This run uses the ASAP7 PDK with modified .lib files. The gates' delay, capacitance and power values were changed, so the results differ from those of the original ASAP7. The other PDK files (.lef, .gds, wire RC) are unchanged.

### config.mk
export PLATFORM = asap7
export DESIGN_NAME = pwm_csr_bank_flat
export DESIGN_NICKNAME = d
export VERILOG_FILES = /design/src/rtl/pwm_csr_bank_if.sv /design/src/rtl/pwm_csr_bank.sv /design/src/flat_wrapper.sv
export SDC_FILE = /design/constraint.sdc
export NUM_CORES = 1
export LEC_CHECK = 0
export BUFFER_PORTS_ARGS = -buffer_cell BUFx3_ASAP7_75t_R
export CAP_MARGIN = 5
export CELL_PAD_IN_SITES_DETAIL_PLACEMENT = 0
export CELL_PAD_IN_SITES_GLOBAL_PLACEMENT = 2
export CORE_MARGIN = 1
export CORE_UTILIZATION = 39
export CORNER = WC
export CTS_CLUSTER_SIZE = 20
export DETAILED_ROUTE_END_ITERATION = 8
export PLACE_DENSITY_LB_ADDON = 0.1
export SYNTH_ARGS = -nofsm -noshare
export SYNTH_HDL_FRONTEND = slang
export SYNTH_SLANG_ARGS = --single-unit
export WC_NLDM_LIB_FILES = /design/modified/asap7sc7p5t_AO_RVT_SS_nldm_211120.lib /design/modified/asap7sc7p5t_INVBUF_RVT_SS_nldm_220122.lib /design/modified/asap7sc7p5t_OA_RVT_SS_nldm_211120.lib /design/modified/asap7sc7p5t_SIMPLE_RVT_SS_nldm_211120.lib /design/modified/asap7sc7p5t_SEQ_RVT_SS_nldm_220123.lib
### constraint.sdc
# times in ps, capacitances in fF
create_clock -name sys_clk -period 326 [get_ports sys_clk]
set_input_delay 32.6 -clock sys_clk [delete_from_list [all_inputs] [get_ports sys_clk]]
set_output_delay 32.6 -clock sys_clk [all_outputs]
set_load 0.5 [all_outputs]
### src/rtl/pwm_csr_bank_if.sv
// Byte-level link between the SPI slave and the PWM register bank.
interface pwm_csr_bank_if;
  logic       frame_active;
  logic [7:0] rx_data;
  logic       rx_valid;
  logic [7:0] tx_data;
  logic       tx_load;

  modport master (
    output frame_active, rx_data, rx_valid,
    input  tx_data, tx_load
  );

  modport slave (
    input  frame_active, rx_data, rx_valid,
    output tx_data, tx_load
  );
endinterface

### src/rtl/pwm_csr_bank.sv
// Byte-framed DUTY/CTRL register bank driving NUM_CH PWM outputs from one shared counter.
// Define PWM_SYNC_UPDATE_EN to defer DUTY writes to the next counter wrap.
module pwm_csr_bank #(
  parameter int unsigned NUM_CH = 7,
  parameter int unsigned CNT_W  = 15
) (
  input  logic              sys_clk,
  input  logic              rst_n,
  pwm_csr_bank_if.slave     bus,
  output logic              err,
  output logic [NUM_CH-1:0] pwm_out
);

  typedef enum logic [2:0] {StCmd, StWrHi, StWrLo, StRdLo, StDone} state_e;

  state_e            state_q, state_d;
  logic [CNT_W-1:0]  cnt_q, cnt_d;
  logic [15:0]       duty_q [NUM_CH];
  logic [15:0]       duty_d [NUM_CH];
  logic [15:0]       duty_rd [NUM_CH];
  logic [NUM_CH-1:0] en_q, en_d, inv_q, inv_d;
  logic [2:0]        chan_q, chan_d;
  logic [1:0]        sel_q, sel_d;
  logic              ok_q, ok_d;
  logic [7:0]        shadow_q, shadow_d;
  logic [7:0]        tx_data_q, tx_data_d;
  logic              tx_load_q, tx_load_d;
  logic              err_q, err_d;
  logic [NUM_CH-1:0] pwm_q, pwm_d;

  logic              accept;
  logic [2:0]        rd_chan;
  logic [1:0]        rd_sel;
  logic              rd_ok;
  logic [15:0]       rd_word;
  logic [15:0]       wr_word;
  logic [NUM_CH-1:0] duty_we, ctrl_we;

`ifdef PWM_SYNC_UPDATE_EN
  logic [15:0]       pend_q [NUM_CH];
  logic [15:0]       pend_d [NUM_CH];
  logic              wrap;
  assign wrap = (cnt_q == {CNT_W{1'b1}});
`endif

  function automatic logic tgt_ok(logic [2:0] ch, logic [1:0] sel);
    return (32'(ch) < NUM_CH) && !sel[1];
  endfunction

  assign accept = bus.rx_valid & bus.frame_active;
  assign cnt_d  = cnt_q + CNT_W'(1);

  // Reads see the pending value when deferred updates are enabled.
  always_comb begin
    for (int i = 0; i < NUM_CH; i++) begin
`ifdef PWM_SYNC_UPDATE_EN
      duty_rd[i] = pend_q[i];
`else
      duty_rd[i] = duty_q[i];
`endif
    end
  end

  // Command byte addresses the read directly; the low byte reuses the latched target.
  always_comb begin
    rd_chan = (state_q == StCmd) ? bus.rx_data[4:2] : chan_q;
    rd_sel  = (state_q == StCmd) ? bus.rx_data[1:0] : sel_q;
    rd_ok   = tgt_ok(rd_chan, rd_sel);
    rd_word = '0;
    if (rd_ok) begin
      for (int i = 0; i < NUM_CH; i++) begin
        if (rd_chan == 3'(i)) begin
          rd_word = rd_sel[0] ? {14'd0, inv_q[i], en_q[i]} : duty_rd[i];
        end
      end
    end
  end

  always_comb begin
    state_d   = state_q;
    chan_d    = chan_q;
    sel_d     = sel_q;
    ok_d      = ok_q;
    shadow_d  = shadow_q;
    tx_data_d = tx_data_q;
    tx_load_d = 1'b0;
    err_d     = err_q;
    duty_we   = '0;
    ctrl_we   = '0;
    wr_word   = {shadow_q, bus.rx_data};
    if (!bus.frame_active) begin
      state_d = StCmd;
    end else if (accept) begin
      unique case (state_q)
        StCmd: begin
          chan_d = bus.rx_data[4:2];
          sel_d  = bus.rx_data[1:0];
          ok_d   = rd_ok;
          if (!rd_ok) err_d = 1'b1;
          if (bus.rx_data[7]) begin
            state_d = StWrHi;
          end else begin
            tx_data_d = rd_word[15:8];
            tx_load_d = 1'b1;
            state_d   = StRdLo;
          end
        end
        StWrHi: begin
          shadow_d = bus.rx_data;
          state_d  = StWrLo;
        end
        StWrLo: begin
          if (ok_q) begin
            for (int i = 0; i < NUM_CH; i++) begin
              if (chan_q == 3'(i)) begin
                if (sel_q[0]) ctrl_we[i] = 1'b1;
                else          duty_we[i] = 1'b1;
              end
            end
          end
          state_d = StDone;
        end
        StRdLo: begin
          tx_data_d = rd_word[7:0];
          tx_load_d = 1'b1;
          state_d   = StDone;
        end
        StDone:  state_d = StDone;
        default: state_d = StCmd;
      endcase
    end
  end

  always_comb begin
    for (int i = 0; i < NUM_CH; i++) begin
      en_d[i]  = ctrl_we[i] ? bus.rx_data[0] : en_q[i];
      inv_d[i] = ctrl_we[i] ? bus.rx_data[1] : inv_q[i];
`ifdef PWM_SYNC_UPDATE_EN
      // A commit in the wrap cycle lands in pend and waits for the next wrap.
      pend_d[i] = duty_we[i] ? wr_word : pend_q[i];
      duty_d[i] = wrap ? pend_q[i] : duty_q[i];
`else
      duty_d[i] = duty_we[i] ? wr_word : duty_q[i];
`endif
      pwm_d[i] = en_q[i] & (inv_q[i] ^ (16'(cnt_q) < duty_q[i]));
    end
  end

  always_ff @(posedge sys_clk or negedge rst_n) begin
    if (!rst_n) begin
      state_q   <= StCmd;
      cnt_q     <= '0;
      en_q      <= '0;
      inv_q     <= '0;
      chan_q    <= '0;
      sel_q     <= '0;
      ok_q      <= 1'b0;
      shadow_q  <= '0;
      tx_data_q <= '0;
      tx_load_q <= 1'b0;
      err_q     <= 1'b0;
      pwm_q     <= '0;
      for (int i = 0; i < NUM_CH; i++) begin
        duty_q[i] <= '0;
`ifdef PWM_SYNC_UPDATE_EN
        pend_q[i] <= '0;
`endif
      end
    end else begin
      state_q   <= state_d;
      cnt_q     <= cnt_d;
      en_q      <= en_d;
      inv_q     <= inv_d;
      chan_q    <= chan_d;
      sel_q     <= sel_d;
      ok_q      <= ok_d;
      shadow_q  <= shadow_d;
      tx_data_q <= tx_data_d;
      tx_load_q <= tx_load_d;
      err_q     <= err_d;
      pwm_q     <= pwm_d;
      for (int i = 0; i < NUM_CH; i++) begin
        duty_q[i] <= duty_d[i];
`ifdef PWM_SYNC_UPDATE_EN
        pend_q[i] <= pend_d[i];
`endif
      end
    end
  end

  assign bus.tx_data = tx_data_q;
  assign bus.tx_load = tx_load_q;
  assign err         = err_q;
  assign pwm_out     = pwm_q;

endmodule

### src/flat_wrapper.sv
// flat-port wrapper written by rule: the top's interface ports become plain ports
module pwm_csr_bank_flat 
#(
  parameter int unsigned NUM_CH = 7,
  parameter int unsigned CNT_W  = 15
)
  (sys_clk, rst_n, err, pwm_out, bus_frame_active, bus_rx_data, bus_rx_valid, bus_tx_data, bus_tx_load);
  pwm_csr_bank_if bus_i ();
  input  logic sys_clk;
  input  logic rst_n;
  output logic err;
  output logic [NUM_CH-1:0] pwm_out;
  input wire logic [$bits(bus_i.frame_active)-1:0] bus_frame_active;
  input wire logic [$bits(bus_i.rx_data)-1:0] bus_rx_data;
  input wire logic [$bits(bus_i.rx_valid)-1:0] bus_rx_valid;
  output wire logic [$bits(bus_i.tx_data)-1:0] bus_tx_data;
  output wire logic [$bits(bus_i.tx_load)-1:0] bus_tx_load;
  assign bus_i.frame_active = bus_frame_active;
  assign bus_i.rx_data = bus_rx_data;
  assign bus_i.rx_valid = bus_rx_valid;
  assign bus_tx_data = bus_i.tx_data;
  assign bus_tx_load = bus_i.tx_load;
  pwm_csr_bank #(.NUM_CH(NUM_CH), .CNT_W(CNT_W)) u_core (.sys_clk(sys_clk), .rst_n(rst_n), .bus(bus_i), .err(err), .pwm_out(pwm_out));
endmodule
### asap7_excerpts/config.mk
# From asap7/config.mk (excerpt)
# A value set with ?= is a default, which the design's own settings replace.
export DONT_USE_CELLS          = *x1p*_ASAP7* *xp*_ASAP7*
export DONT_USE_CELLS          += SDF* ICG*
export MIN_ROUTING_LAYER       ?= M2
export MIN_CLK_ROUTING_LAYER   ?= M4
export MAX_ROUTING_LAYER       ?= M7
### asap7_excerpts/tech.lef
# From asap7/lef/asap7_tech_1x_201209.lef (excerpt)
LAYER M1
  TYPE ROUTING ;
  DIRECTION VERTICAL ;
  PITCH 0.036 ;
  WIDTH 0.018 ;
END M1
LAYER M2
  TYPE ROUTING ;
  DIRECTION HORIZONTAL ;
  WIDTH 0.018 ;
  PITCH 0.045 0.036 ;
END M2
LAYER M3
  TYPE ROUTING ;
  DIRECTION VERTICAL ;
  PITCH 0.036 ;
  WIDTH 0.018 ;
END M3
LAYER M4
  TYPE ROUTING ;
  DIRECTION HORIZONTAL ;
  PITCH 0.048 ;
  WIDTH 0.024 ;
END M4
LAYER M5
  TYPE ROUTING ;
  DIRECTION VERTICAL ;
  PITCH 0.048 ;
  WIDTH 0.024 ;
END M5
LAYER M6
  TYPE ROUTING ;
  DIRECTION HORIZONTAL ;
  PITCH 0.064 ;
  WIDTH 0.032 ;
END M6
LAYER M7
  TYPE ROUTING ;
  DIRECTION VERTICAL ;
  PITCH 0.064 ;
  WIDTH 0.032 ;
  TYPE ROUTING ;
  DIRECTION VERTICAL ;
END M7
# From asap7/lef/asap7sc7p5t_28_R_1x_220121a.lef (excerpt)
SITE asap7sc7p5t
  CLASS CORE ;
  SIZE 0.054 BY 0.270 ;
END asap7sc7p5t
### asap7_excerpts/setRC.tcl
# From asap7/setRC.tcl (excerpt)
# Resistance in kohm and capacitance in fF, per um of wire. Final timing uses extracted values instead.
set_layer_rc -layer M2 -resistance 4.62311E-02 -capacitance 1.84542E-01
set_layer_rc -layer M3 -resistance 3.63251E-02 -capacitance 1.53955E-01
set_layer_rc -layer M4 -resistance 2.03083E-02 -capacitance 1.89434E-01
set_layer_rc -layer M5 -resistance 1.93005E-02 -capacitance 1.71593E-01
set_layer_rc -layer M6 -resistance 1.18619E-02 -capacitance 1.76146E-01
set_layer_rc -layer M7 -resistance 1.25311E-02 -capacitance 1.47030E-01
set_wire_rc -signal -resistance 3.23151E-02 -capacitance 1.73323E-01
set_wire_rc -clock -resistance 5.13971E-02 -capacitance 1.44549E-01
### asap7_excerpts/modified/cells.lib
/* modified .lib: these are not the original PDK's values */
/* Excerpt of the modified library that the flow read. It holds, for a selection of cell families,
   the type with the most total area after synthesis. Some cells of the worst setup path after
   synthesis are included. Some of that path's arcs have their delay table, with only the index
   points near the path's slews and loads. Of an arc's conditions, only those that set its delay on
   the path are kept. The other tables are samples, cut to their first index points. Units and
   nominal conditions, the same in each file, are given once. Everything else is left out. */
/* /design/modified/asap7sc7p5t_AO_RVT_SS_nldm_211120.lib (modified) */
library (asap7sc7p5t_AO_RVT_SS_nldm_211120) {
  delay_model : table_lookup;
  capacitive_load_unit (1,ff);
  leakage_power_unit : "1pW";
  time_unit : "1ps";
  voltage_unit : "1V";
  nom_voltage : 0.63;
  lu_table_template (delay_template_7x7_x1) {
    variable_1 : input_net_transition;
    variable_2 : total_output_net_capacitance;
  }
  power_lut_template (power_template_7x7_x1) {
    variable_1 : input_transition_time;
    variable_2 : total_output_net_capacitance;
  }
  cell (AO21x1_ASAP7_75t_R) {
    area : 0.08748;
    leakage_power () {
      value : 1850.86;
    }
    pin (Y) {
      direction : output;
      function : "(A1 * A2) + (B)";
      timing () {
        related_pin : "A1";
        timing_sense : positive_unate;
        timing_type : combinational;
        cell_rise (delay_template_7x7_x1) {
          index_1 ("5, 10");
          index_2 ("0.72, 1.44, 2.88");
          values ( \
            "13.9823, 16.9577, 22.4394", \
            "14.6978, 17.675, 23.1559" \
          );
        }
      }
      internal_power () {
        related_pin : "B";
        when : "(!A1 * !A2)";
        rise_power (power_template_7x7_x1) {
          index_1 ("5, 10, 20");
          index_2 ("0.72, 1.44");
          values ( \
            "0.0445864, 0.046049", \
            "0.0432949, 0.0448141", \
            "0.0409203, 0.0422645" \
          );
        }
      }
    }
    pin (A1) {
      direction : input;
      capacitance : 0.45791;
      rise_capacitance : 0.45791;
      fall_capacitance : 0.451283;
    }
    pin (A2) {
      direction : input;
      capacitance : 0.470144;
      rise_capacitance : 0.469932;
      fall_capacitance : 0.470144;
    }
    pin (B) {
      direction : input;
      capacitance : 0.470935;
      rise_capacitance : 0.467553;
      fall_capacitance : 0.470935;
    }
  }
}
/* /design/modified/asap7sc7p5t_INVBUF_RVT_SS_nldm_220122.lib (modified) */
library (asap7sc7p5t_INVBUF_RVT_SS_nldm_211120) {
  lu_table_template (delay_template_7x7_x1) {
    variable_1 : input_net_transition;
    variable_2 : total_output_net_capacitance;
  }
  cell (BUFx2_ASAP7_75t_R) {
    area : 0.0729;
    leakage_power () {
      value : 3187.17;
    }
    pin (Y) {
      direction : output;
      function : "A";
    }
    pin (A) {
      direction : input;
      capacitance : 0.41533;
      rise_capacitance : 0.41533;
      fall_capacitance : 0.415227;
    }
  }
  cell (BUFx3_ASAP7_75t_R) {
    area : 0.08748;
    pin (Y) {
      direction : output;
      function : "A";
      timing () {
        related_pin : "A";
        timing_sense : positive_unate;
        timing_type : combinational;
        cell_fall (delay_template_7x7_x1) {
          index_1 ("10, 20, 40, 80");
          index_2 ("1.44, 2.88, 5.76");
          values ( \
            "26.9606, 30.4149, 36.168", \
            "30.6881, 34.1458, 39.913", \
            "37.78, 41.2114, 47.0003", \
            "48.5866, 52.347, 58.3894" \
          );
        }
      }
    }
    pin (A) {
      direction : input;
      capacitance : 0.48192;
      rise_capacitance : 0.481878;
      fall_capacitance : 0.48192;
    }
  }
  cell (INVx1_ASAP7_75t_R) {
    area : 0.04374;
    leakage_power () {
      value : 1188.03;
    }
    pin (Y) {
      direction : output;
      function : "!A";
      timing () {
        related_pin : "A";
        timing_sense : negative_unate;
        timing_type : combinational;
        cell_rise (delay_template_7x7_x1) {
          index_1 ("10, 20");
          index_2 ("0.72, 1.44");
          values ( \
            "9.48146, 13.3043", \
            "12.3201, 16.2233" \
          );
        }
      }
    }
    pin (A) {
      direction : input;
      capacitance : 0.572978;
      rise_capacitance : 0.572978;
      fall_capacitance : 0.572331;
    }
  }
}
/* /design/modified/asap7sc7p5t_OA_RVT_SS_nldm_211120.lib (modified) */
library (asap7sc7p5t_OA_RVT_SS_nldm_211120) {
  lu_table_template (delay_template_7x7_x1) {
    variable_1 : input_net_transition;
    variable_2 : total_output_net_capacitance;
  }
  power_lut_template (power_template_7x7_x1) {
    variable_1 : input_transition_time;
    variable_2 : total_output_net_capacitance;
  }
  cell (OA21x2_ASAP7_75t_R) {
    area : 0.10206;
    leakage_power () {
      value : 4492.22;
    }
    pin (Y) {
      direction : output;
      function : "(A1 * B) + (A2 * B)";
      timing () {
        related_pin : "B";
        timing_sense : positive_unate;
        timing_type : combinational;
        when : "(A1 * !A2)";
        cell_rise (delay_template_7x7_x1) {
          index_1 ("5, 10, 20");
          index_2 ("1.44, 2.88");
          values ( \
            "24.7861, 29.3784", \
            "25.861, 30.4293", \
            "27.838, 32.4151" \
          );
        }
      }
      internal_power () {
        related_pin : "B";
        when : "(!A1 * A2)";
        rise_power (power_template_7x7_x1) {
          index_1 ("5, 10, 20");
          index_2 ("1.44, 2.88");
          values ( \
            "0.104617, 0.109213", \
            "0.103153, 0.107587", \
            "0.100681, 0.104696" \
          );
        }
      }
    }
    pin (A1) {
      direction : input;
      capacitance : 0.487355;
      rise_capacitance : 0.482914;
      fall_capacitance : 0.487355;
    }
    pin (A2) {
      direction : input;
      capacitance : 0.515778;
      rise_capacitance : 0.515778;
      fall_capacitance : 0.515038;
    }
    pin (B) {
      direction : input;
      capacitance : 0.505028;
      rise_capacitance : 0.505028;
      fall_capacitance : 0.49927;
    }
  }
}
/* /design/modified/asap7sc7p5t_SIMPLE_RVT_SS_nldm_211120.lib (modified) */
library (asap7sc7p5t_SIMPLE_RVT_SS_nldm_211120) {
  lu_table_template (delay_template_7x7_x1) {
    variable_1 : input_net_transition;
    variable_2 : total_output_net_capacitance;
  }
  cell (AND2x2_ASAP7_75t_R) {
    area : 0.08748;
    leakage_power () {
      value : 4336.24;
    }
    pin (Y) {
      direction : output;
      function : "(A * B)";
    }
    pin (A) {
      direction : input;
      capacitance : 0.362472;
      rise_capacitance : 0.362472;
      fall_capacitance : 0.354095;
    }
    pin (B) {
      direction : input;
      capacitance : 0.397214;
      rise_capacitance : 0.396809;
      fall_capacitance : 0.397214;
    }
  }
  cell (AND4x1_ASAP7_75t_R) {
    area : 0.10206;
    pin (Y) {
      direction : output;
      function : "(A * B * C * D)";
      timing () {
        related_pin : "D";
        timing_sense : positive_unate;
        timing_type : combinational;
        cell_rise (delay_template_7x7_x1) {
          index_1 ("10, 20, 40");
          index_2 ("1.44, 2.88, 5.76");
          values ( \
            "45.414, 55.2122, 72.6258", \
            "47.1224, 56.8981, 74.3141", \
            "50.0847, 59.831, 77.2493" \
          );
        }
      }
    }
    pin (A) {
      direction : input;
      capacitance : 0.447979;
      rise_capacitance : 0.447446;
      fall_capacitance : 0.447979;
    }
    pin (B) {
      direction : input;
      capacitance : 0.413862;
      rise_capacitance : 0.413862;
      fall_capacitance : 0.406727;
    }
    pin (C) {
      direction : input;
      capacitance : 0.41092;
      rise_capacitance : 0.41092;
      fall_capacitance : 0.402544;
    }
    pin (D) {
      direction : input;
      capacitance : 0.42645;
      rise_capacitance : 0.42645;
      fall_capacitance : 0.41699;
    }
  }
  cell (MAJx2_ASAP7_75t_R) {
    area : 0.13122;
    leakage_power () {
      value : 6188.49;
    }
    pin (Y) {
      direction : output;
      function : "(A * B) + (A * C) + (B * C)";
      timing () {
        related_pin : "A";
        timing_sense : positive_unate;
        timing_type : combinational;
        cell_rise (delay_template_7x7_x1) {
          index_1 ("5, 10");
          index_2 ("1.44, 2.88, 5.76");
          values ( \
            "32.6613, 38.7275, 49.2324", \
            "34.2325, 40.2818, 50.7994" \
          );
        }
      }
    }
    pin (A) {
      direction : input;
      capacitance : 0.544762;
      rise_capacitance : 0.544482;
      fall_capacitance : 0.544762;
    }
    pin (B) {
      direction : input;
      capacitance : 1.02531;
      rise_capacitance : 1.01707;
      fall_capacitance : 1.02531;
    }
    pin (C) {
      direction : input;
      capacitance : 0.864969;
      rise_capacitance : 0.864969;
      fall_capacitance : 0.863296;
    }
  }
  cell (NAND2x1_ASAP7_75t_R) {
    area : 0.08748;
    leakage_power () {
      value : 1183.08;
    }
    pin (Y) {
      direction : output;
      function : "(!A) + (!B)";
      timing () {
        related_pin : "B";
        timing_sense : negative_unate;
        timing_type : combinational;
        cell_fall (delay_template_7x7_x1) {
          index_1 ("20, 40");
          index_2 ("2.88, 5.76, 11.52");
          values ( \
            "14.9138, 22.8859, 38.7618", \
            "19.2728, 27.425, 43.1478" \
          );
        }
      }
    }
    pin (A) {
      direction : input;
      capacitance : 0.906401;
      rise_capacitance : 0.906401;
      fall_capacitance : 0.874572;
    }
    pin (B) {
      direction : input;
      capacitance : 0.905955;
      rise_capacitance : 0.905865;
      fall_capacitance : 0.905955;
    }
  }
  cell (NOR2x1_ASAP7_75t_R) {
    area : 0.08748;
    leakage_power () {
      value : 2096.42;
    }
    pin (Y) {
      direction : output;
      function : "(!A * !B)";
      timing () {
        related_pin : "A";
        timing_sense : negative_unate;
        timing_type : combinational;
        cell_rise (delay_template_7x7_x1) {
          index_1 ("5, 10");
          index_2 ("0.72, 1.44, 2.88");
          values ( \
            "10.1796, 13.5742, 20.2893", \
            "11.3711, 14.7908, 21.5335" \
          );
        }
      }
    }
    pin (A) {
      direction : input;
      capacitance : 0.836782;
      rise_capacitance : 0.812652;
      fall_capacitance : 0.836782;
    }
    pin (B) {
      direction : input;
      capacitance : 0.850532;
      rise_capacitance : 0.850532;
      fall_capacitance : 0.848999;
    }
  }
  cell (OR3x1_ASAP7_75t_R) {
    area : 0.08748;
    leakage_power () {
      value : 3016.37;
    }
    pin (Y) {
      direction : output;
      function : "(A) + (B) + (C)";
      timing () {
        related_pin : "A";
        timing_sense : positive_unate;
        timing_type : combinational;
        cell_rise (delay_template_7x7_x1) {
          index_1 ("5, 10, 20");
          index_2 ("0.72, 1.44, 2.88");
          values ( \
            "10.5879, 13.2702, 18.4101", \
            "11.5478, 14.2433, 19.4074", \
            "13.462, 16.1432, 21.2486" \
          );
        }
      }
    }
    pin (A) {
      direction : input;
      capacitance : 0.510736;
      rise_capacitance : 0.510736;
      fall_capacitance : 0.510048;
    }
    pin (B) {
      direction : input;
      capacitance : 0.47514;
      rise_capacitance : 0.469007;
      fall_capacitance : 0.47514;
    }
    pin (C) {
      direction : input;
      capacitance : 0.475624;
      rise_capacitance : 0.467316;
      fall_capacitance : 0.475624;
    }
  }
  cell (TIEHIx1_ASAP7_75t_R) {
    area : 0.04374;
    leakage_power () {
      value : 1.28651;
    }
    pin (H) {
      direction : output;
      function : "1";
    }
  }
  cell (XNOR2x2_ASAP7_75t_R) {
    area : 0.16038;
    leakage_power () {
      value : 7478.31;
    }
    pin (Y) {
      direction : output;
      function : "(A * B) + (!A * !B)";
      timing () {
        related_pin : "A";
        timing_sense : positive_unate;
        timing_type : combinational;
        when : "B";
        cell_rise (delay_template_7x7_x1) {
          index_1 ("5, 10");
          index_2 ("1.44, 2.88");
          values ( \
            "31.9036, 37.7915", \
            "33.2277, 39.1176" \
          );
        }
      }
    }
    pin (A) {
      direction : input;
      capacitance : 0.830016;
      rise_capacitance : 0.829267;
      fall_capacitance : 0.830016;
    }
    pin (B) {
      direction : input;
      capacitance : 0.790088;
      rise_capacitance : 0.790088;
      fall_capacitance : 0.711756;
    }
  }
}
/* /design/modified/asap7sc7p5t_SEQ_RVT_SS_nldm_220123.lib (modified) */
library (asap7sc7p5t_SEQ_RVT_SS_nldm_220123) {
  lu_table_template (delay_template_7x7) {
    variable_1 : input_net_transition;
    variable_2 : total_output_net_capacitance;
  }
  power_lut_template (passive_power_template_7x1) {
    variable_1 : input_transition_time;
  }
  cell (DFFASRHQNx1_ASAP7_75t_R) {
    area : 0.37908;
    leakage_power () {
      value : 6967.64;
    }
    pin (QN) {
      direction : output;
      function : "IQN";
      timing () {
        related_pin : "CLK";
        timing_sense : non_unate;
        timing_type : rising_edge;
        cell_fall (delay_template_7x7) {
          index_1 ("5, 10, 20");
          index_2 ("1.44, 2.88, 5.76");
          values ( \
            "51.1281, 59.2196, 70.9331", \
            "52.1844, 60.2775, 71.983", \
            "54.2809, 62.3768, 74.0875" \
          );
        }
      }
    }
    pin (CLK) {
      direction : input;
      capacitance : 0.351525;
      rise_capacitance : 0.351525;
      fall_capacitance : 0.351051;
      internal_power () {
        when : "(!D * !RESETN * !SETN * !QN)";
        rise_power (passive_power_template_7x1) {
          index_1 ("5, 10, 20");
          values ( \
            "0.125238, 0.124311, 0.122842" \
          );
        }
      }
    }
    pin (D) {
      direction : input;
      capacitance : 0.427527;
      rise_capacitance : 0.427527;
      fall_capacitance : 0.422571;
    }
    pin (RESETN) {
      direction : input;
      capacitance : 0.57026;
      rise_capacitance : 0.57026;
      fall_capacitance : 0.567863;
    }
    pin (SETN) {
      direction : input;
      capacitance : 0.831392;
      rise_capacitance : 0.831392;
      fall_capacitance : 0.830979;
    }
    ff (IQN,IQNN) {
      clear : "!SETN";
      clocked_on : "CLK";
      next_state : "!D";
      preset : "!RESETN";
    }
  }
}
# results with the modified .lib
* Word-level counts from Yosys, hierarchy flattened
Cells that the tools add are included.
** Word-level totals
- Flip-flop bits (word level) :: 175
- Bits of input ports :: 12
- Output and inout port bits :: 17
- Logic and storage cells :: 137
** Operators by class
- Add/sub/neg operators :: 1
- Magnitude comparators :: 8
- Equality and inequality tests :: 18
- Mux-type cells :: 51
- Bitwise operators :: 16
- Reductions and logical operators :: 12
** Operators by type and width (count)
- $mux 16 :: 15
- $lt 15x16->1 :: 7
- $mux 7 :: 8
- $eq 3x3->1 const B :: 7
- $mux 1 :: 19
- $eq 3x2->1 const B :: 6
- $pmux 8 s2 :: 1
- $add 15x1->15 const B :: 1
- $eq 3x1->1 const B :: 3
- $logic_not 3->1 :: 3
- $mux 3 :: 3
- $pmux 3 s3 :: 1
- $and 1x1->1 :: 8
- $mux 8 :: 1
- $reduce_and 4->1 :: 2
- $xor 1x1->1 :: 7
- $reduce_and 3->1 :: 2
- $mux 2 :: 2
- $lt 3x3->1 const B :: 1
- $reduce_or 3->1 :: 1
- $ne 2x1->1 const B :: 1
- $ne 2x2->1 const B :: 1
- $pmux 1 s2 :: 1
- $reduce_and 2->1 :: 1
- other kinds (4) :: 4

* Depth between registers and ports, before layout
- Depth after elaboration :: 13
- Gate-level depth with buffers :: 11

* Worst setup path after synthesis
OpenSTA, ideal clock, no wires.
- Kind :: register to register
- From :: register u_core.state_q[1]
- To :: register u_core.duty_q[101] in the netlist's numbering
- Arrival time :: 353.6 ps
- Required time :: 307.2 ps
- Setup slack :: -46.4 ps
- Stages on the path, launching flop included :: 10
- Cells stage by stage :: DFFASRHQNx1 > BUFx6f > INVx1 > AND5x1 > AND4x1 > BUFx3 > NAND2x1 > BUFx3 > NAND2x1 > OA21x2
** Between the ends
- Longest elaborated chain between the ends :: 4
** Ends and longest elaborated chain
- start: declaration :: line pwm_csr_bank.sv:16 : state_e state_q, state_d;
- start signal: assignment :: line pwm_csr_bank.sv:151 : state_q <= StCmd;
- start signal: assignment :: line pwm_csr_bank.sv:170 : state_q <= state_d;
- $eq 3x2->1 :: line pwm_csr_bank.sv:94 : unique case (state_q)
- $mux 7 :: line pwm_csr_bank.sv:94
- $mux 7 :: line pwm_csr_bank.sv:93 : end else if (accept) begin
- $mux 7 :: line pwm_csr_bank.sv:91 : if (!bus.frame_active) begin
- end signal: indexed assignment :: line pwm_csr_bank.sv:183 : duty_q[i] <= duty_d[i];
- end: declaration :: line pwm_csr_bank.sv:18 : logic [15:0] duty_q [NUM_CH];
Every way passes these cells.
A chain may end at the register's enable or synchronous reset.

* Worst setup path after layout
- From :: register u_core.state_q[0]
- To :: register u_core.tx_data_q[2] (netlist: u_core.bus.tx_data[2])
** Between the ends
- Longest elaborated chain between the ends :: 13
** Ends and longest elaborated chain
- $logic_not 3->1 :: line pwm_csr_bank.sv:66, pwm_csr_bank.sv:67, pwm_csr_bank.sv:94
- $mux 3 or $mux 2 (tied branches) :: line pwm_csr_bank.sv:66, pwm_csr_bank.sv:67
- $logic_not 3->1 or $mux 16 (tied branches) :: line pwm_csr_bank.sv:72, pwm_csr_bank.sv:73
- $mux 16 (7 in series) :: line pwm_csr_bank.sv:72 : if (rd_chan == 3'(i)) begin
- $mux 16 :: line pwm_csr_bank.sv:70 : if (rd_ok) begin
- $mux 8 :: line pwm_csr_bank.sv:100 : if (bus.rx_data[7]) begin
- $pmux 8 s2 :: line pwm_csr_bank.sv:94
- end signal: assignment :: line pwm_csr_bank.sv:178 : tx_data_q <= tx_data_d;
- end: declaration :: line pwm_csr_bank.sv:26 : logic [7:0] tx_data_q, tx_data_d;
Several ways; a longest one is shown, not always the timed one. The select of a mux whose other input is x is not followed.

* Use of the excerpt's cells after synthesis
** Instances and area
- DFFASRHQNx1 :: count 175, area of all instances 66.339 um^2
- AO21x1 :: count 145, area of all instances 12.685 um^2
- OA21x2 :: count 96, area of all instances 9.798 um^2
- NAND2x1 :: count 93, area of all instances 8.136 um^2
- AND2x2 :: count 70, area of all instances 6.124 um^2
- BUFx2 :: count 78, area of all instances 5.686 um^2
- INVx1 :: count 123, area of all instances 5.380 um^2
- XNOR2x2 :: count 28, area of all instances 4.491 um^2
- NOR2x1 :: count 46, area of all instances 4.024 um^2
- OR3x1 :: count 28, area of all instances 2.449 um^2
- AND4x1 :: count 21, area of all instances 2.143 um^2
- BUFx3 :: count 16, area of all instances 1.400 um^2
- MAJx2 :: count 9, area of all instances 1.181 um^2
- TIEHIx1 :: count 1, area of all instances 0.044 um^2
- other types (28) :: count 312, area of all instances 38.943 um^2
- total :: count 1241, area of all instances 168.822 um^2

* Worst setup path after synthesis, arc by arc
OpenSTA, ideal clock, no wires.
** Launch
- Kind :: register to register
- Clock arrival at the launching flip-flop :: 0.0 ps
** Arcs
- DFFASRHQNx1 :: timing arc CLK to QN, transitions rise to fall, slew at the input 0.0 ps, load 3.83 fF, arc delay 62.0 ps, arrival at the output 62.0 ps
- BUFx6f :: timing arc A to Y, transitions fall to fall, slew at the input 39.3 ps, load 5.41 fF, arc delay 39.2 ps, arrival at the output 101.2 ps
- INVx1 :: timing arc A to Y, transitions fall to rise, slew at the input 17.4 ps, load 0.84 fF, arc delay 12.2 ps, arrival at the output 113.4 ps
- AND5x1 :: timing arc A to Y, transitions rise to rise, slew at the input 14.4 ps, load 0.85 fF, arc delay 48.1 ps, arrival at the output 161.5 ps
- AND4x1 :: timing arc D to Y, transitions rise to rise, slew at the input 24.3 ps, load 2.18 fF, arc delay 52.8 ps, arrival at the output 214.3 ps
- BUFx3 :: timing arc A to Y, transitions rise to rise, slew at the input 38.3 ps, load 5.70 fF, arc delay 44.4 ps, arrival at the output 258.8 ps
- NAND2x1 :: timing arc B to Y, transitions rise to fall, slew at the input 34.1 ps, load 3.26 fF, arc delay 19.1 ps, arrival at the output 277.8 ps
- BUFx3 :: timing arc A to Y, transitions fall to fall, slew at the input 24.2 ps, load 5.54 fF, arc delay 41.0 ps, arrival at the output 318.8 ps
- NAND2x1 :: timing arc B to Y, transitions fall to rise, slew at the input 26.3 ps, load 0.51 fF, arc delay 11.2 ps, arrival at the output 330.0 ps
- OA21x2 :: timing arc B to Y, transitions rise to rise, slew at the input 14.8 ps, load 0.43 fF, arc delay 23.6 ps, arrival at the output 353.6 ps
** End of the path
- Arrival time :: 353.6 ps
- Required time :: 307.2 ps
- Setup slack :: -46.4 ps

# results with the modified .lib
==> results.yml <==
synthesis:
  synth_fa_ha_area_share_pct: 0.700
  netlist_top_cells_area: "DFFASRHQNx1 39%, AO21x1 7.5%, OA21x2 5.8%"
  synthesis.area_sq_um: 169
  ys_seq_area_share_pct: 39.3
  netlist.area_leader.share_pct: 39.3
  synth-compound-area-share_pct: 29.8
  postSynth.asyncResetShare_pct: 100
  synth_top_flop_cell: "DFFASRHQNx1"
  synth_commonest_cells: "175 x DFFASRHQNx1, 145 x AO21x1, 123 x INVx1, 96 x OA21x2, 93 x NAND2x1"
  synth_largest_area_cell: "DFFASRHQNx1"
  synthCells: 1241
  synth_cell_types: 42
  synth_comb_area_leader: "compound AO/OA/AOI/OAI gates"
  synth_most_common_cell: "DFFASRHQNx1"
  ys_seq_elements: 175
  yosysWarningCount: 1
  synth-simple-area-share_pct: 18.4
  syn_avg_cell_area_sq_um: 0.136
  synthXorXnorAreaFrac_pct: 3.61
setup_path:
  path_max_fanout: 9
  path_cells: "BUFx6f -> AND4x1 -> AOI21x1 -> BUFx3 -> NAND2x1 -> AO21x1 -> AND3x1 -> OAI21x1 -> OA211x2"
  cp_slowest_cell: "DFFASRHQNx1"
  end_kind: "flip-flop"
  r2r-end: "u_core.bus.tx_data[2]"
  path_class: "reg2reg"
  crit_family: "simple AND/OR/NAND/NOR gates"
  worst-path-buf-inv: 2
  crit_path_start_kind: "flip-flop"
  critPathArrivalTime_ps: 485
  required_ps: 450
  critPathMaxStageDelay_ps: 64
  reg2reg_from: "u_core.state_q[0]"
  crit_cells: 9
  worst_r2r_path_depth: 9
  crit_start: "u_core.state_q[0]"
  setup.worst_path.end: "u_core.bus.tx_data[2]"
  ff2ff_setup_slack_ps: -35
min_path:
  hold_path_class: "in2reg"
sta:
  fin_crit_sh_pct: 111
  fmax_mhz: 2770
  period_needed_ps: 361
  setup_slack_ps: -34.6
  timing_hold_violations_final: 0
  fin_worst_skew_ps: 6.94
  slew_headroom_pct: 51.6
  finalSetupViolations: 118
  rsz0062_at_grt: "yes"
  slew_violations: 0
  tightest_slew_ps: 155
finish:
  diodes: 0
  layout-drive-gt1-share_pct: 37.1
  multiInputGateArea_sq_um: 90.0
  layout.nets: 1574
  ff_latch_area_sq_um: 66.3
  fill_cells: 2357
  area_growth_pct: 19.9
clock_network:
  cts.clk_slew.worst_paths_ps: 25
  htreeDepth: 4
  cts_buffers: 17
  cts_tree: "built"
  worstSkewPairLatency_ps: 131
  cts-root-buf: "BUFx4"
  cts_num_sinks: 175
  cts_buffer_depth: 2
power_and_ir_drop:
  finalPower_mw: 1.32
  p_per_area_mw_per_mm2: 6510
  ir_drop_mv: 2.82
  p_leak_nw: 4350
grt:
  grt_max_degree: 47
  grt_overflow: 0
  grt_util_all_layers_pct: 12.3
  grt_pass1_vias: 11600
  grt_pass1_wl_microns: 7580
die:
  ios: 29
  die_y_microns: 22.8
  fp.dieW_microns: 22.8
  core_sq_um: 426
  initial_core_util_pct: 39.7
  row_count: 76
  dieArea_sq_um: 520
run:
  maxCapViolations: 0
route:
  dr.pass1.iters: 4
  routed_via_density: 7.91
  ant_nets: 0
  drt_first_iter_violations: 337
  via_count: 13700
  wl_per_cell_microns: 3.09
  drt-total-wl_microns: 5330
  drc: 0
run_status:
  status: "finished with violations"
  failed_checks: "negative setup slack"
place:
  dpl_worst_slack_ps: -24.3
  place.gp.congestion: 0.643
  hpwl_microns: 4090
  port_buffers: 28
==> worst min-delay path by stage <==
stage / end / cells after the start / slack [ps] / startpoint
6_report: u_core.duty_q[32] / 4 / 14 / bus_rx_data[0]
4_1_cts: u_core.bus.tx_data[4] / 6 / 2 / bus_rx_data[1]
5_1_grt: u_core.en_q[3] / 4 / 3 / bus_rx_data[0]
3_3_place_gp: u_core.bus.tx_data[4] / 1 / 49 / u_core.bus.tx_data[4]
3_5_place_dp: u_core.bus.tx_data[4] / 1 / 50 / u_core.bus.tx_data[4]
2_1_floorplan: u_core.bus.tx_data[0] / 0 / 16 / rst_n
==> repair_timing <==
item                                    in CTS  in global routing
hold buffers                                26                  2
gates cloned                                 5                  1
pin swaps                                   15                 10
endpoints found under the setup margin     126                131
endpoints found under the hold margin      197                  2
setup buffers                               10                  8
==> per-stage QoR <==
step	cell area, sq um	hold slack (ps)	util, %	setup TNS (ps)	instances
after floorplan	179	16.5	-	-1008	1415
after global placement	191	49.2	44.8	-1380	1643
final	202	13.6	47.6	-2312	1727
after CTS	201	2.28	47.3	-2069	1716
after detailed placement	191	50.0	44.8	-1567	1643
after global routing	202	2.83	47.6	-3024	1727
==> routing by layer <==
layer	track usage, %	routed length (microns)	vias up	share of wire (%)
M7	0	0	-	0
M6	0	0	0	0
M5	2.14	74	2	1.4
M4	3.55	474	52	8.9
M3	23.8	2530	803	48
M2	30.7	2240	8014	42
M1	-	-	4787	-
==> logic make-up (layout without fill, tap and decap cells) <==
group / count (synthesis) / after routing
fa+ha+maj: 9 / 9
compound gates: 447 / 447
simple gates: 345 / 348
other cells: 1 / 175
xor+xnor: 38 / 38
buf+inv: 226 / 383
flops: 175 / 175
==> tightest hold or removal path, cell delays in order <==
cell and delay, ps:
BUFx2 23, BUFx3 31, BUFx3 46, AO21x1 23
==> layout by cell type, fill, tap and decap left out, types with 4 or more instances in the layout <==
master,n
AOI221x1,5
AO32x1,4
BUFx12f,7
INVx1,116
AO221x1,12
AND4x1,18
BUFx10,16
AND2x4,8
INVx2,10
XOR2x2,10
OR4x1,11
NAND2x1,88
TIEHIx1,175
OA22x2,13
AOI21x1,45
DFFASRHQNx1,175
BUFx6f,50
AND3x1,50
OA222x2,7
AO21x1,144
AND5x1,4
NOR2x1,44
OAI22x1,6
OAI21x1,15
BUFx2,28
MAJx2,9
OA211x2,44
OR2x2,14
AOI22x1,18
AO22x1,25
OA21x2,96
XNOR2x2,28
NAND2x2,8
BUFx3,146
INVx3,4
OR3x1,27
AND2x2,62
==> registers in the layout (all words and copies together) (netlist names), 7 cells and up <==
signal              count
u_core.shadow_q         8
u_core.en_q             7
u_core.duty_q         112
u_core.bus.tx_data      8
u_core.pwm_out          7
u_core.cnt_q           15
u_core.inv_q            7
==> area by class of cell <==
class | count | share of cell area [%]
Inverter | 123 | 2.73
Clock inverter | 7 | 0.209
Clock buffer | 25 | 2.48
Sequential cell | 175 | 32.8
Tie cell | 175 | 3.78
Timing Repair Buffer | 228 | 11.4
Tap cell | 152 | 2.19
Multi-Input combinational cell | 842 | 44.5
==> where the power goes <==
group	switching, mW	total (mW)	internal (mW)	leakage, nW
Sequential	0.113	0.427	0.313	718
Combinational	0.294	0.527	0.229	3450
Clock	0.170	0.364	0.194	183
(Power assumes the default switching activity.)
